[src/rtl/sram_test_pkg.sv]
// Shared types and helpers for the SRAM pattern self-test.
// Contents:
//   state_t          - sequencer state encoding
//   TEST_RESULT_*    - codes on the 2-bit test_result bus (also decoded by the LED driver)
//   pat()            - test pattern generator, evaluated at PAT_W bits; callers truncate
package sram_test_pkg;

    typedef enum logic [2:0] {
        IDLE,
        WR_SETUP,
        WR_PULSE,
        WR_HOLD,
        RD_SETUP,
        RD_WAIT,
        RD_CHECK,
        DONE
    } state_t;

    localparam logic [1:0] TEST_RESULT_IDLE = 2'b00;
    localparam logic [1:0] TEST_RESULT_PASS = 2'b01;
    localparam logic [1:0] TEST_RESULT_FAIL = 2'b10;

    // Widest address/data the pattern helper supports.
    localparam int unsigned PAT_W = 32;

    // Address XOR seed, inverted on the second pass.
    function automatic logic [PAT_W-1:0] pat(input logic [PAT_W-1:0] addr,
                                             input logic             pass,
                                             input logic [PAT_W-1:0] seed);
        logic [PAT_W-1:0] base;
        base = addr ^ seed;
        return pass ? ~base : base;
    endfunction

endpackage

[src/rtl/sram_access_timer.sv]
// Strobe-width down-counter shared by the write and read strobes.
// Ports:
//   sysClock  in   clock
//   reset     in   synchronous active-high reset
//   load      in   restart the count; the strobe starts on the following cycle
//   done_c    out  high during the last cycle of the strobe (combinational decode)
module sram_access_timer #(
    parameter int unsigned CYCLES = 2
) (
    input  logic sysClock,
    input  logic reset,
    input  logic load,
    output logic done_c
);

    localparam int unsigned CNT_W = (CYCLES > 1) ? $clog2(CYCLES) : 1;

    logic [CNT_W-1:0] count_q;

    // Loaded with CYCLES-1 so done_c rises exactly CYCLES cycles after the load.
    always_ff @(posedge sysClock) begin
        if (reset) begin
            count_q <= '0;
        end else if (load) begin
            count_q <= CNT_W'(CYCLES - 1);
        end else if (count_q != '0) begin
            count_q <= count_q - CNT_W'(1);
        end
    end

    assign done_c = (count_q == '0);

endmodule

[src/rtl/sram_pattern_tester.sv]
// Self-test sequencer for the external framebuffer SRAM. Writes pat(a) to every
// address, reads it all back and compares, then repeats with the inverted pattern.
// Optional feature: define SRAMTEST_CONTINUOUS_EN to loop forever after each pass,
// counting completed passing runs on run_count.
// Ports:
//   sysClock      in   clock
//   reset         in   synchronous active-high reset
//   start         in   one-cycle start pulse, honoured only in IDLE
//   sram_addr     out  SRAM address
//   sram_wdata    out  SRAM write data
//   sram_data_oe  out  1 = drive the SRAM data pads
//   sram_rdata    in   SRAM read data from the pads
//   sram_we_n     out  active-low write strobe
//   sram_oe_n     out  active-low output enable
//   busy          out  test in progress
//   fail_addr     out  address of the first miscompare
//   run_count     out  passing runs (SRAMTEST_CONTINUOUS_EN only)
//   test_result   out  00 idle/running, 01 pass, 10 fail
module sram_pattern_tester
    import sram_test_pkg::*;
#(
    parameter int unsigned ADDR_W        = 18,
    parameter int unsigned DATA_W        = 16,
    parameter int unsigned ACCESS_CYCLES = 2,
    parameter logic [15:0] SEED          = 16'hA5C3
) (
    input  logic              sysClock,
    input  logic              reset,
    input  logic              start,
    output logic [ADDR_W-1:0] sram_addr,
    output logic [DATA_W-1:0] sram_wdata,
    output logic              sram_data_oe,
    input  logic [DATA_W-1:0] sram_rdata,
    output logic              sram_we_n,
    output logic              sram_oe_n,
    output logic              busy,
    output logic [ADDR_W-1:0] fail_addr,
`ifdef SRAMTEST_CONTINUOUS_EN
    output logic [31:0]       run_count,
`endif
    output logic [1:0]        test_result
);

    localparam logic [DATA_W-1:0] SEED_D = DATA_W'(SEED);

    state_t            state_q, state_d;
    logic [ADDR_W-1:0] addr_q, addr_d;
    logic              pass_q, pass_d;
    logic [ADDR_W-1:0] fail_addr_q, fail_addr_d;
    logic [1:0]        result_q, result_d;
    logic              busy_q, busy_d;
    logic [DATA_W-1:0] rdata_q, rdata_d;
    logic [DATA_W-1:0] wdata_q, wdata_d;
    logic              we_n_q, we_n_d;
    logic              oe_n_q, oe_n_d;
    logic              data_oe_q, data_oe_d;
    logic              timer_load_c;
    logic              timer_done_c;
    logic              last_addr_c;
    logic [DATA_W-1:0] expect_c;
`ifdef SRAMTEST_CONTINUOUS_EN
    logic [31:0]       run_count_q, run_count_d;
`endif

    sram_access_timer #(
        .CYCLES (ACCESS_CYCLES)
    ) u_timer (
        .sysClock (sysClock),
        .reset    (reset),
        .load     (timer_load_c),
        .done_c   (timer_done_c)
    );

    assign last_addr_c = (addr_q == '1);
    assign expect_c    = DATA_W'(pat(PAT_W'(addr_q), pass_q, PAT_W'(SEED_D)));

    // State register and all registered outputs.
    always_ff @(posedge sysClock) begin
        if (reset) begin
            state_q     <= IDLE;
            addr_q      <= '0;
            pass_q      <= 1'b0;
            fail_addr_q <= '0;
            result_q    <= TEST_RESULT_IDLE;
            busy_q      <= 1'b0;
            rdata_q     <= '0;
            wdata_q     <= '0;
            we_n_q      <= 1'b1;
            oe_n_q      <= 1'b1;
            data_oe_q   <= 1'b0;
`ifdef SRAMTEST_CONTINUOUS_EN
            run_count_q <= '0;
`endif
        end else begin
            state_q     <= state_d;
            addr_q      <= addr_d;
            pass_q      <= pass_d;
            fail_addr_q <= fail_addr_d;
            result_q    <= result_d;
            busy_q      <= busy_d;
            rdata_q     <= rdata_d;
            wdata_q     <= wdata_d;
            we_n_q      <= we_n_d;
            oe_n_q      <= oe_n_d;
            data_oe_q   <= data_oe_d;
`ifdef SRAMTEST_CONTINUOUS_EN
            run_count_q <= run_count_d;
`endif
        end
    end

    // Next-state, datapath and strobe decode.
    always_comb begin
        state_d      = state_q;
        addr_d       = addr_q;
        pass_d       = pass_q;
        fail_addr_d  = fail_addr_q;
        result_d     = result_q;
        busy_d       = busy_q;
        rdata_d      = rdata_q;
        timer_load_c = 1'b0;
`ifdef SRAMTEST_CONTINUOUS_EN
        run_count_d  = run_count_q;
`endif

        case (state_q)
            IDLE: begin
                if (start) begin
                    state_d  = WR_SETUP;
                    busy_d   = 1'b1;
                    result_d = TEST_RESULT_IDLE;
                    addr_d   = '0;
                    pass_d   = 1'b0;
                end
            end
            WR_SETUP: begin
                timer_load_c = 1'b1;
                state_d      = WR_PULSE;
            end
            WR_PULSE: begin
                if (timer_done_c) state_d = WR_HOLD;
            end
            WR_HOLD: begin
                if (last_addr_c) begin
                    addr_d  = '0;
                    state_d = RD_SETUP;
                end else begin
                    addr_d  = addr_q + ADDR_W'(1);
                    state_d = WR_SETUP;
                end
            end
            RD_SETUP: begin
                timer_load_c = 1'b1;
                state_d      = RD_WAIT;
            end
            RD_WAIT: begin
                if (timer_done_c) begin
                    rdata_d = sram_rdata;
                    state_d = RD_CHECK;
                end
            end
            RD_CHECK: begin
                if (rdata_q != expect_c) begin
                    fail_addr_d = addr_q;
                    result_d    = TEST_RESULT_FAIL;
                    busy_d      = 1'b0;
                    state_d     = DONE;
                end else if (last_addr_c && !pass_q) begin
                    pass_d  = 1'b1;
                    addr_d  = '0;
                    state_d = WR_SETUP;
                end else if (last_addr_c) begin
                    result_d = TEST_RESULT_PASS;
                    state_d  = DONE;
`ifdef SRAMTEST_CONTINUOUS_EN
                    run_count_d = run_count_q + 32'd1;
`else
                    busy_d = 1'b0;
`endif
                end else begin
                    addr_d  = addr_q + ADDR_W'(1);
                    state_d = RD_SETUP;
                end
            end
            DONE: begin
                state_d = IDLE;
`ifdef SRAMTEST_CONTINUOUS_EN
                // A passing run restarts immediately; result stays at PASS.
                if (result_q == TEST_RESULT_PASS) begin
                    state_d = WR_SETUP;
                    pass_d  = 1'b0;
                    addr_d  = '0;
                end
`endif
            end
            default: state_d = IDLE;
        endcase

        // Strobes follow the state being entered so they register in step with it.
        we_n_d    = (state_d != WR_PULSE);
        oe_n_d    = (state_d != RD_WAIT);
        data_oe_d = (state_d == WR_SETUP) || (state_d == WR_PULSE) || (state_d == WR_HOLD);
        wdata_d   = (state_d == WR_SETUP)
                  ? DATA_W'(pat(PAT_W'(addr_d), pass_d, PAT_W'(SEED_D)))
                  : wdata_q;
    end

    assign sram_addr    = addr_q;
    assign sram_wdata   = wdata_q;
    assign sram_data_oe = data_oe_q;
    assign sram_we_n    = we_n_q;
    assign sram_oe_n    = oe_n_q;
    assign busy         = busy_q;
    assign fail_addr    = fail_addr_q;
    assign test_result  = result_q;
`ifdef SRAMTEST_CONTINUOUS_EN
    assign run_count    = run_count_q;
`endif

endmodule

[config.mk]
export PLATFORM = asap7
export DESIGN_NAME = sram_pattern_tester
export DESIGN_NICKNAME = d
export VERILOG_FILES = /design/src/rtl/sram_test_pkg.sv /design/src/rtl/sram_access_timer.sv /design/src/rtl/sram_pattern_tester.sv
export SDC_FILE = /design/constraint.sdc
export NUM_CORES = 1
export LEC_CHECK = 0
export ABC_AREA = 1
export BUFFER_PORTS_ARGS = -buffer_cell BUFx2_ASAP7_75t_R
export CORE_ASPECT_RATIO = 2
export CORE_UTILIZATION = 45
export CORNER = TC
export DETAILED_ROUTE_END_ITERATION = 10
export PLACE_DENSITY = 0.66
export SETUP_SLACK_MARGIN = 20.0
export SYNTH_ARGS = -nofsm -noshare
export SYNTH_HDL_FRONTEND = slang
export SYNTH_SLANG_ARGS = --single-unit
[constraint.sdc]
# times in ps, capacitances in fF
create_clock -name sysClock -period 1150 [get_ports sysClock]
set_input_delay 115 -clock sysClock [delete_from_list [all_inputs] [get_ports sysClock]]
set_output_delay 115 -clock sysClock [all_outputs]
set_load 0.5 [all_outputs]
[Word level (Yosys, flattened, before mapping)]
Cells that the tools add are included.
Storage, ports and cells
  flip-flop bits (word level): 79
  input bits: 19
  output and inout port bits: 58
  word-level logic and storage cells: 79
Operators by class
  add/subtract/negate cells: 2
  equal/unequal tests: 17
  mux-type cells: 33
  bitwise gates (word level): 5
  reductions and logical operators: 10
Operator list (number)
  $mux 18: 5
  $pmux 18 s3: 1
  $mux 16: 2
  $not 16->16: 2
  $pmux 3 s8: 1
  $add 18x1->18 const B: 1
  $eq 18x18->1 const B: 1
  $mux 3: 6
  $ne 16x16->1: 1
  $not 8->8: 2
  $eq 3x2->1 const B: 4
  $eq 3x3->1 const B: 4
  $mux 1: 10
  $mux 2: 5
  $ne 3x3->1 const B: 3
  $eq 3x1->1 const B: 2
  $pmux 1 s2: 2
  $pmux 2 s2: 1
  $reduce_and 2->1: 2
  $reduce_and 4->1: 1
  $logic_not 3->1: 1
  $ne 3x2->1 const B: 1
  $logic_or 1x1->1: 2
  $ne 2x2->1 const B: 1
  other kinds (6): 6

[Depth between registers and ports, before layout]
Gate-level depths: netlist (run 1).
  depth in word-level cells: 9
  gate-level depth with buffers: 15
  depth with buffers taken out: 13

[Hierarchy]
Synthesis (run 1) repeated with hierarchy kept, for this count alone.
Unflattened totals
  cell total of the unflattened synthesis: 751
  area total of the unflattened synthesis: 90.994 sq um
By module, submodules not included
  sram_pattern_tester: instances 1, cells an instance 748, area each 90.498 sq um, seq. area each 22.745 sq um
  sram_access_timer: instances 1, cells an instance 3, area each 0.496 sq um, seq. area each 0.292 sq um

[Worst setup path before layout (run 1)]
OpenSTA, ideal clock, no wires.
  path type: register to register
  start point: register addr_q[1], in the netlist sram_addr[1]
  end point: register wdata_q[8], in the netlist sram_wdata[8]
  setup time: 20.3 ps
  arrival time: 386.4 ps
  required time: 1129.7 ps
  slack: 743.3 ps
  cell stages (with the launch flop): 15
  buffers on the path: 2
  period minus slack after synthesis: 406.7 ps
  cell sequence: DFFHQNx1 > BUFx4f > NOR2x2 > NAND2x2 > NOR2x2 > NAND2x2 > NOR2x2 > NAND2x2 > INVx2 > OAI21x1 > NAND2x2 > NOR3x2 > BUFx4f > OAI21x1 > NOR2x1
Between the ends
  word-level cells in the longest chain between the ends: 9
  elaborated cells on any way between the ends: 24
  those cells by class: 1 x add/sub; 3 x eq/ne; 15 x mux; 4 x bitwise; 1 x reduce/logical
Ends and longest elaborated chain
  start, declared: line sram_pattern_tester.sv:47  | logic [ADDR_W-1:0] addr_q, addr_d;
  start signal, assigned: line sram_pattern_tester.sv:96  | addr_q <= addr_d;
  parallel branches: the longest is 9 deep, another holds $add 18x1->18
  end signal, assigned: line sram_pattern_tester.sv:102  | wdata_q <= wdata_d;
  end, declared: line sram_pattern_tester.sv:53  | logic [DATA_W-1:0] wdata_q, wdata_d;
Parallel ways; which one is timed is not known.
A chain may end at the register's enable or synchronous reset.

[Final worst setup path (run 1)]
  start point: register pass_q
  end point: register wdata_q[15], in the netlist sram_wdata[15]
Between the ends
  word-level cells in the longest chain between the ends: 8
  elaborated cells on any way between the ends: 18
  those cells by class: 2 x eq/ne; 12 x mux; 2 x bitwise; 2 x reduce/logical
Ends and longest elaborated chain
  start, declared: line sram_pattern_tester.sv:48  | logic pass_q, pass_d;
  start signal, assigned: line sram_pattern_tester.sv:97  | pass_q <= pass_d;
  parallel branches: the longest is 8 deep, another holds $mux 16
Parallel ways; which one is timed is not known.

==> results.py, run 1 <==
metrics = {
    "outcome": {
        "outcome": "finished, final reports clean",
    },
    "logic_synthesis": {
        "synth_fa_ha_area_share_pct": 0,
        "postSynthAreaPerCell_um2": 0.122,
        "synth_cell_types": 29,
        "synth_seq_area_share_pct": 27.2,
        "synth.area.top_cells": "DFFHQNx1 (27%), NOR2x1 (9.7%), NAND2x1 (9.4%)",
        "syn_nets": 714,
        "synth_area_um2": 84.7,
        "ys_seq_elements": 79,
        "yosysWarningCount": 1,
        "synth_compound_area_share_pct": 23.5,
        "synthXorXnorAreaFrac_pct": 10.4,
        "synthSimpleGateAreaFrac_pct": 29.2,
        "async_flop_share_pct": 0,
        "synth_comb_area_leader": "simple AND/OR/NAND/NOR gates",
        "synth_top_cell_area_share_pct": 27.2,
        "syn_inst": 695,
        "synth.most_common_cell": "NOR2x1",
        "synthTopCellsByCount": "NOR2x1 (94), NAND2x1 (91), INVx1 (84), DFFHQNx1 (79), OA21x2 (52)",
        "yosysTopAreaCell": "DFFHQNx1",
        "synth_flop_cell": "DFFHQNx1",
    },
    "clock_network": {
        "postCtsSetupRepairBufs": 0,
        "cts_tree": "done",
        "holdBufCountCts": 0,
        "cts_sinks": 79,
        "clock_path_buffers": 2,
        "insertion_delay_ps": 66,
        "cts_resized": 0,
        "cts_max_level": 3,
        "numCtsBuffers": 9,
        "cts_root_buffer": "BUFx4",
        "clkTransAtPathRegs_ps": 26,
    },
    "timing": {
        "fmax_mhz": 1830,
        "finalSetupTns_ps": 0,
        "rsz0062_at_grt": "false",
        "slew_headroom_pct": 44.2,
        "fin_crit_sh_pct": 47.6,
        "hold_viol": 0,
        "drv_slew": 0,
        "final-setup-viol-count": 0,
        "skew_ps": 5.05,
        "period_needed_ps": 547,
        "worst_pin_slew_ps": 179,
    },
    "setup_path": {
        "cp-endpoint": "sram_wdata[15]$_SDFFE_PP0P_",
        "r2r-end": "sram_wdata[15]$_SDFFE_PP0P_",
        "crit_start": "pass_q$_SDFF_PP0_",
        "critPathMaxFanout": 18,
        "worstPathCellList": "BUFx3, XOR2x2, XNOR2x2, NAND2x1, NOR2x1, NAND3x1, OAI21x1, NAND2x2, INVx2, NAND3x2, NOR2x1, NOR2x1",
        "end_kind": "flip-flop",
        "crit_slowest_cell": "NAND3x1",
        "crit_required_ps": 1202,
        "worst_ep_arrival_time_ps": 599,
        "cpPeakStageDelay_ps": 72,
        "r2r_start": "pass_q$_SDFF_PP0_",
        "cp-start-kind": "flip-flop",
        "critPathKind": "flip-flop to flip-flop",
        "ff2ff_setup_slack_ps": 603,
        "cp_common_cell": "NOR2x1",
        "rr_worst_depth": 12,
    },
    "final_layout": {
        "syn_to_final_growth_pct": 9.32,
        "diodes": 0,
        "fin_area_um2": 92.5,
        "fill_cells": 1032,
        "layout.nets": 759,
        "drive_gt1_share_pct": 33.4,
    },
    "grt": {
        "grt_pass1_wl_um": 2670,
        "grtUsagem3_pct": 20.7,
        "m4_usage_pct": 2.17,
        "globalRoute.busiestLayer": "M3",
        "grt_pass1_vias": 5414,
        "grt_overflow": 0,
        "grt_use_m2_pct": 14.9,
        "grt_max_degree": 47,
        "track_usage_pct": 8.47,
    },
    "place": {
        "port_buffers": 76,
        "hpwl_um": 1400,
        "placed_area_um2": 90.5,
        "gp_congestion": 0.566,
    },
    "power": {
        "p_leak_nw": 89.0,
        "ir_worst_vdd_mv": 0.971,
        "power_density_nw_per_um2": 2200,
    },
    "route": {
        "wl_per_cell_um": 1.92,
        "ant_nets": 0,
        "avgViaCountPerCell": 6.23,
        "m2_length_um": 549,
        "dr_total_vias": 5523,
        "drcViolationCount": 0,
        "wl_m4_um": 102,
        "drt_wl_total_um": 1700,
        "wl_m3_um": 1000,
        "drtIter0Drc": 71,
        "firstDrtPassIters": 4,
    },
    "die": {
        "dieArea_um2": 250,
        "rows": 71,
        "fp.dieH_um": 21.4,
        "core_area_um2": 185,
        "io-pin-count": 77,
        "fp.dieW_um": 11.7,
        "start_util_pct": 45.7,
    },
    "run": {
        "maxCapViolations": 0,
    },
    "worst_hold_path": {
        "hold_class": "flip-flop to flip-flop",
        "min_from": "sram_addr[17]$_SDFFE_PP0P_",
    },
}
## metal layers
layer | vias up | share of wire, %
M2 | 3005 | 32
M4 | 44 | 6.0
M1 | 2288 | -
M5 | 0 | 2.6
M7 | - | 0
M3 | 186 | 59
M6 | 0 | 0
## worst min-delay path by stage
stage	end	cells past startpoint	slack [ps]
3_3_place_gp	sram_addr[17]$_SDFFE_PP0P_	2	66
3_5_place_dp	sram_addr[17]$_SDFFE_PP0P_	2	68
5_1_grt	rdata_q[9]$_SDFFE_PP0P_	2	65
4_1_cts	sram_addr[17]$_SDFFE_PP0P_	2	68
2_1_floorplan	sram_addr[17]$_SDFFE_PP0P_	2	64
6_report	sram_addr[17]$_SDFFE_PP0P_	2	67
## cells by family (layout without fill, tap and decap cells)
| logic type | Yosys count | count (layout) |
|---|---|---|
| and+or+nand+nor | 249 | 249 |
| AOI/OAI and AO/OA | 175 | 175 |
| buffers and inverters | 137 | 187 |
| DFF | 79 | 79 |
| xor gates and xnor gates | 55 | 55 |
## stage by stage
| stage | hold WS (ps) | power, mW | utilization (%) | setup slack (ps) | instances |
|---|---|---|---|---|---|
| 2_1_floorplan | 64.1 | 0.140 | - | 743 | 695 |
| 3_3_place_gp | 66.3 | 0.147 | 48.9 | 616 | 871 |
| 3_5_place_dp | 68.0 | 0.148 | 48.9 | 605 | 871 |
| 4_1_cts | 67.6 | 0.205 | 49.9 | 606 | 887 |
| 5_1_grt | 65.3 | 0.210 | 49.9 | 584 | 887 |
| 6_report | 66.7 | 0.204 | 49.9 | 603 | 887 |
## power by group
| part | leakage (nW) | internal (mW) | total (mW) | switching, mW |
|---|---|---|---|---|
| logic | 68.9 | 0.0185 | 0.0502 | 0.0317 |
| registers | 17.4 | 0.0911 | 0.0933 | 0.00220 |
| clock network | 2.63 | 0.0305 | 0.0600 | 0.0295 |
## sequential cells by signal, summed over array words and instances (netlist names)
signal and flops:
sram_wdata 16, fail_addr 18, u_timer.count_q 1, pass_q 1
sram_addr 18, state_q 3, rdata_q 16, sram_oe_n 1
test_result 2, busy 1, sram_data_oe 1, sram_we_n 1
## critical path, delay by kind of cell (launching register included)
family | cells | cell delay, ps
XOR/XNOR | 2 | 90
flip-flops | 1 | 59
AO/OA/AOI/OAI | 1 | 63
buffers and inverters | 2 | 61
AND/OR/NAND/NOR | 7 | 244
## cell type report
type | count | area, um^2 | area share, %
clock buffer | 14 | 1.81 | 1.95
multi-input combinational | 479 | 53.4 | 57.7
tap | 142 | 4.14 | 4.47
timing repair buffer | 79 | 5.80 | 6.27
clock inverter | 2 | 0.204 | 0.221
sequential | 79 | 23.0 | 24.9
inverter | 92 | 4.16 | 4.49
## cells in the final DEF (no fill, tap or decap)
| cell | n |
|---|---|
| XNOR2x2 | 18 |
| INVx2 | 9 |
| AOI21x1 | 44 |
| NAND3x1 | 25 |
| OAI21x1 | 46 |
| BUFx3 | 3 |
| AND3x1 | 6 |
| INVx5 | 2 |
| BUFx2 | 77 |
| NAND3x2 | 1 |
| NOR2x1 | 94 |
| BUFx4 | 9 |
| AOI22x1 | 1 |
| OAI22x1 | 9 |
| AOI211x1 | 1 |
| AND2x2 | 12 |
| AO21x1 | 5 |
| OA21x2 | 52 |
| OR3x1 | 8 |
| DFFHQNx1 | 79 |
| XOR2x2 | 37 |
| NOR3x1 | 4 |
| NAND2x1 | 91 |
| NOR3x2 | 1 |
| NOR2x2 | 3 |
| INVx1 | 83 |
| BUFx10 | 4 |
| OA211x2 | 17 |
| NAND2x2 | 4 |
Note: power is estimated with default switching activity, not from simulation.
==> run 2, diff against run 1 <==
Settings changed: ABC_AREA 1 to 0, PLACE_DENSITY 0.66 to 0.67.
Clock period 1150 ps to 511 ps, I/O delays scaled along.
==> results.py, run 2 <==
metrics = {
    "clock_network": {
        "cts_sinks": 79,
        "cts_tree": "done",
        "clock_path_buffers": 2,
        "holdBufCountCts": 0,
        "insertion_delay_ps": 67,
        "postCtsSetupRepairBufs": 0,
        "clkTransAtPathRegs_ps": 25,
        "cts_resized": 0,
        "cts_max_level": 3,
        "numCtsBuffers": 9,
        "cts_root_buffer": "BUFx4",
    },
    "grt": {
        "track_usage_pct": 9.32,
        "grt_pass1_vias": 4938,
        "grt_max_degree": 34,
        "grt_overflow": 0,
        "grt_pass1_wl_um": 2500,
    },
    "final_layout": {
        "most-common-layout-cells": "DFFHQNx1 (79), BUFx2 (78), INVx1 (69)",
        "fin_area_um2": 79.6,
        "fill_cells": 857,
        "drive_gt1_share_pct": 41.8,
        "multiInputGateArea_um2": 41.1,
        "finish.utilization_pct": 51.5,
        "register_area_um2": 23.0,
        "diodes": 0,
        "syn_to_final_growth_pct": 13.3,
        "layout.nets": 626,
        "final_common_cell": "DFFHQNx1",
    },
    "setup_path": {
        "crit_slowest_cell": "DFFHQNx1",
        "worst-path-buf-inv": 0,
        "r2r-end": "sram_wdata[12]$_SDFFE_PP0P_",
        "ff2ff_setup_slack_ps": 58,
        "worst_ep_arrival_time_ps": 506,
        "r2r_start": "sram_addr[10]$_SDFF_PP0_",
        "cpPeakStageDelay_ps": 86,
        "cp-start-kind": "flip-flop",
        "crit_required_ps": 565,
        "rr_worst_depth": 7,
        "worstPathCellList": "XNOR2x2, OR4x1, AND2x2, OR5x1, OA21x2, NAND3x2, OA211x2",
        "critPathMaxFanout": 28,
        "critPathTopFamily": "simple AND/OR/NAND/NOR gates",
        "end_kind": "flip-flop",
        "path_depth": 7,
        "critPathKind": "flip-flop to flip-flop",
    },
    "logic_synthesis": {
        "yosysTopAreaCell": "DFFHQNx1",
        "synth_comb_area_leader": "compound AO/OA/AOI/OAI gates",
        "synth_seq_area_share_pct": 32.8,
        "syn_nets": 566,
        "synth_fa_ha_area_share_pct": 0,
        "synthXorXnorAreaFrac_pct": 10.1,
        "syn_inst": 547,
        "synthSimpleGateAreaFrac_pct": 23.0,
        "postSynthAreaPerCell_um2": 0.129,
        "synth_flop_cell": "DFFHQNx1",
        "ys_seq_elements": 79,
        "synth.most_common_cell": "DFFHQNx1",
        "synth_compound_area_share_pct": 25.4,
        "synth.area.top_cells": "DFFHQNx1 (33%), OA211x2 (8.5%), XNOR2x2 (6.8%)",
        "synth_top_cell_area_share_pct": 32.8,
        "async_flop_share_pct": 0,
        "yosysWarningCount": 1,
        "synth_cell_types": 41,
        "synthTopCellsByCount": "DFFHQNx1 (79), INVx1 (69), OA211x2 (51), NAND2x1 (47), OR3x1 (41)",
        "synth_area_um2": 70.3,
    },
    "place": {
        "gp_congestion": 0.589,
        "pre_cts_ws_ps": 64.7,
        "port_buffers": 76,
        "placed_area_um2": 77.3,
        "hpwl_um": 1300,
    },
    "outcome": {
        "outcome": "finished, final reports clean",
    },
    "route": {
        "m2_length_um": 509,
        "dr_total_vias": 5148,
        "drtIter0Drc": 133,
        "ant_nets": 0,
        "drt_wl_total_um": 1630,
        "wl_m4_um": 79,
        "drcViolationCount": 0,
        "firstDrtPassIters": 4,
        "wl_per_cell_um": 2.19,
        "dr.max_layer_used": "M5",
        "avgViaCountPerCell": 6.94,
        "wl_m3_um": 891,
    },
    "die": {
        "io-pin-count": 77,
        "fp.dieH_um": 19.7,
        "start_util_pct": 45.5,
        "core_area_um2": 154,
        "dieArea_um2": 213,
        "fp.dieW_um": 10.8,
        "rows": 65,
    },
    "power": {
        "p_leak_nw": 76.3,
        "power_density_nw_per_um2": 8880,
        "ir_worst_vdd_mv": 3.45,
    },
    "timing": {
        "rsz0062_at_grt": "false",
        "worst_pin_slew_ps": 259,
        "fmax_mhz": 2210,
        "fin_crit_sh_pct": 88.6,
        "period_needed_ps": 453,
        "finalSetupTns_ps": 0,
        "hold_ws_ps": 13.1,
        "drv_slew": 0,
        "hold_viol": 0,
        "final-setup-viol-count": 0,
        "slew_headroom_pct": 19.0,
        "setup_ws_ps": 58.2,
        "skew_ps": 4.18,
    },
    "worst_hold_path": {
        "hold_class": "input pin to flip-flop",
        "hold_depth": 2,
        "min_from": "sram_rdata[2]",
        "whs_endpoint": "rdata_q[2]$_SDFFE_PP0P_",
    },
    "run": {
        "maxCapViolations": 0,
    },
}
-- run 2: logic make-up (layout without fill, tap and decap cells) --
kind of cell / after synthesis / in the layout
flip-flops: 79 / 79
XOR/XNOR: 44 / 44
AO/OA/AOI/OAI: 144 / 144
AND/OR/NAND/NOR: 175 / 175
buffers and inverters: 105 / 170
-- run 2: routing by layer --
metal | GRT usage [%] | vias to the layer above
M6 | 0 | 0
M1 | - | 2004
M7 | 0 | -
M2 | 15.6 | 2799
M4 | 2.35 | 91
M5 | 6.03 | 0
M3 | 21.2 | 254
-- run 2: area by class of cell --
type / instances / area share (%)
well taps: 130 / 4.76
flip-flops and latches: 79 / 28.9
multi-input cells: 363 / 51.7
clock buffers: 14 / 2.69
inverters: 69 / 3.79
repair buffers: 85 / 7.95
clock inverters: 2 / 0.220
-- run 2: through the flow --
step | cells | power, mW
final | 742 | 0.707
after global routing | 742 | 0.731
after CTS | 742 | 0.708
after detailed placement | 726 | 0.563
after global placement | 726 | 0.559
after floorplan | 547 | 0.523
-- run 2: power breakdown --
group | total (mW) | internal (mW) | switching (mW)
Sequential | 0.273 | 0.242 | 0.0301
Clock | 0.152 | 0.0844 | 0.0680
Combinational | 0.282 | 0.135 | 0.147
-- run 2: worst max-delay path by stage --
stage                                   to  slack [ps]                     start
2_1_floorplan  sram_wdata[10]$_SDFFE_PP0P_         109   sram_addr[8]$_SDFF_PP0_
3_3_place_gp    sram_wdata[2]$_SDFFE_PP0P_          71  sram_addr[10]$_SDFF_PP0_
3_5_place_dp   sram_wdata[10]$_SDFFE_PP0P_          65  sram_addr[10]$_SDFF_PP0_
4_1_cts        sram_wdata[12]$_SDFFE_PP0P_          65  sram_addr[10]$_SDFF_PP0_
5_1_grt        sram_wdata[12]$_SDFFE_PP0P_          44  sram_addr[10]$_SDFF_PP0_
6_report       sram_wdata[12]$_SDFFE_PP0P_          58  sram_addr[10]$_SDFF_PP0_
==> run 3, diff against run 2 <==
Settings changed: RECOVER_POWER from default to 25, REMOVE_ABC_BUFFERS from default to 1.
==> results.py, run 3 (same netlist as run 2, synthesis figures left out) <==
metrics = {
    "timing": {
        "fin_crit_sh_pct": 89.3,
        "skew_ps": 4.14,
        "slew_headroom_pct": 61.4,
        "period_needed_ps": 456,
        "worst_pin_slew_ps": 124,
        "finalSetupTns_ps": 0,
        "rsz0062_at_grt": "false",
        "hold_viol": 0,
        "hold_ws_ps": 14.5,
        "drv_slew": 0,
        "final-setup-viol-count": 0,
        "fmax_mhz": 2190,
    },
    "setup_path": {
        "ff2ff_setup_slack_ps": 55,
        "cp-start-kind": "flip-flop",
        "r2r-end": "sram_wdata[2]$_SDFFE_PP0P_",
        "end_kind": "flip-flop",
        "crit_start": "sram_addr[11]$_SDFF_PP0_",
        "crit_required_ps": 572,
        "critPathKind": "flip-flop to flip-flop",
        "worst_ep_arrival_time_ps": 517,
        "r2r_start": "sram_addr[11]$_SDFF_PP0_",
        "rr_worst_depth": 8,
        "critPathMaxFanout": 25,
    },
    "power": {
        "switchingPower_uw": 243,
        "clock_power_share_pct": 24.4,
        "ir_worst_vdd_mv": 4.36,
        "p_leak_nw": 77.4,
        "total_power_uw": 736,
        "seq_power_share_pct": 37.1,
        "internal_power_uw": 492,
        "power_frac_comb_pct": 38.5,
        "power_density_nw_per_um2": 9170,
        "switching_share_pct": 33.1,
    },
    "die": {
        "io-pin-count": 77,
        "fp.dieW_um": 10.8,
        "core_area_um2": 154,
        "rows": 65,
        "start_util_pct": 45.5,
        "dieArea_um2": 213,
        "fp.dieH_um": 19.7,
    },
    "clock_network": {
        "clkTransAtPathRegs_ps": 26,
        "numCtsBuffers": 9,
        "cts_root_buffer": "BUFx4",
        "postCtsSetupRepairBufs": 0,
        "clock_path_buffers": 2,
        "cts_resized": 0,
        "insertion_delay_ps": 66,
        "cts_tree": "done",
        "cts_max_level": 3,
        "holdBufCountCts": 0,
        "cts_sinks": 79,
    },
    "place": {
        "gp_congestion": 0.597,
        "hpwl_um": 1200,
        "port_buffers": 76,
        "dp.cells": 727,
    },
    "route": {
        "ant_nets": 0,
        "wl_per_cell_um": 2.07,
        "firstDrtPassIters": 4,
        "dr_total_vias": 5073,
        "avgViaCountPerCell": 6.83,
        "drtIter0Drc": 106,
        "drt_wl_total_um": 1540,
        "drcViolationCount": 0,
    },
    "worst_hold_path": {
        "min_from": "sram_rdata[10]",
        "hold_depth": 2,
        "hold_class": "input pin to flip-flop",
        "whs_endpoint": "rdata_q[10]$_SDFFE_PP0P_",
    },
    "final_layout": {
        "diodes": 0,
        "final_common_cell": "DFFHQNx1",
        "layout.nets": 627,
        "most-common-layout-cells": "DFFHQNx1 (79), BUFx2 (76), INVx1 (69)",
        "finish.utilization_pct": 52.0,
        "fin_cells": 743,
        "syn_to_final_growth_pct": 14.2,
        "drive_gt1_share_pct": 41.9,
    },
    "run": {
        "maxCapViolations": 0,
    },
    "grt": {
        "grt_pass1_vias": 4857,
        "grt_overflow": 0,
        "grt_pass1_wl_um": 2420,
        "grt_max_degree": 34,
        "track_usage_pct": 8.89,
    },
    "outcome": {
        "outcome": "finished, final reports clean",
    },
}
[run 3: worst max path at each step]
stage | to | slack (ps) | cells after the start
4_1_cts | sram_wdata[13]$_SDFFE_PP0P_ | 62 | 8
2_1_floorplan | sram_wdata[9]$_SDFFE_PP0P_ | 62 | 8
3_3_place_gp | sram_wdata[1]$_SDFFE_PP0P_ | 69 | 7
3_5_place_dp | sram_wdata[8]$_SDFFE_PP0P_ | 62 | 7
5_1_grt | sram_wdata[3]$_SDFFE_PP0P_ | 46 | 7
6_report | sram_wdata[2]$_SDFFE_PP0P_ | 55 | 8
[run 3: worst max-delay path, cell delays in order, from the launching register on]
cell and delay, ps:
DFFHQNx1 91, XOR2x2 51, OR4x1 51, AND2x2 30, OR5x1 57, OA21x2 41
NAND3x2 58, NAND2x1 17, OA211x2 40
[run 3: metrics by stage]
stage	setup slack [ps]	area, um^2
3_5_place_dp	62.1	77.4
4_1_cts	61.8	80.3
6_report	54.6	80.3
3_3_place_gp	69.4	77.4
2_1_floorplan	62.3	67.2
5_1_grt	45.7	80.3
[run 3: cell type report]
cell class,count,area (um^2)
fillers,841,74.2
multi-input cells,363,41.1
flip-flops and latches,79,23.0
repair buffers,86,6.42
well taps,130,3.79
inverters,69,3.02
clock buffers,16,2.87
[run 3: power by group through the flow]
stage	clock network [mW]	logic (mW)	registers [mW]
2_1_floorplan	0	0.229	0.277
3_3_place_gp	0	0.280	0.281
3_5_place_dp	0	0.284	0.281
4_1_cts	0.180	0.285	0.273
5_1_grt	0.185	0.299	0.275
6_report	0.180	0.283	0.273
[run 3: routing by layer]
layer | part of all wire (%) | up-vias | wire, um | GRT usage, %
M4 | 5.6 | 62 | 86 | 1.65
M7 | 0 | - | 0 | 0
M1 | - | 2006 | - | -
M2 | 33 | 2771 | 507 | 16.1
M3 | 56 | 234 | 866 | 21.1
M5 | 4.9 | 0 | 75 | 3.73
M6 | 0 | 0 | 0 | 0
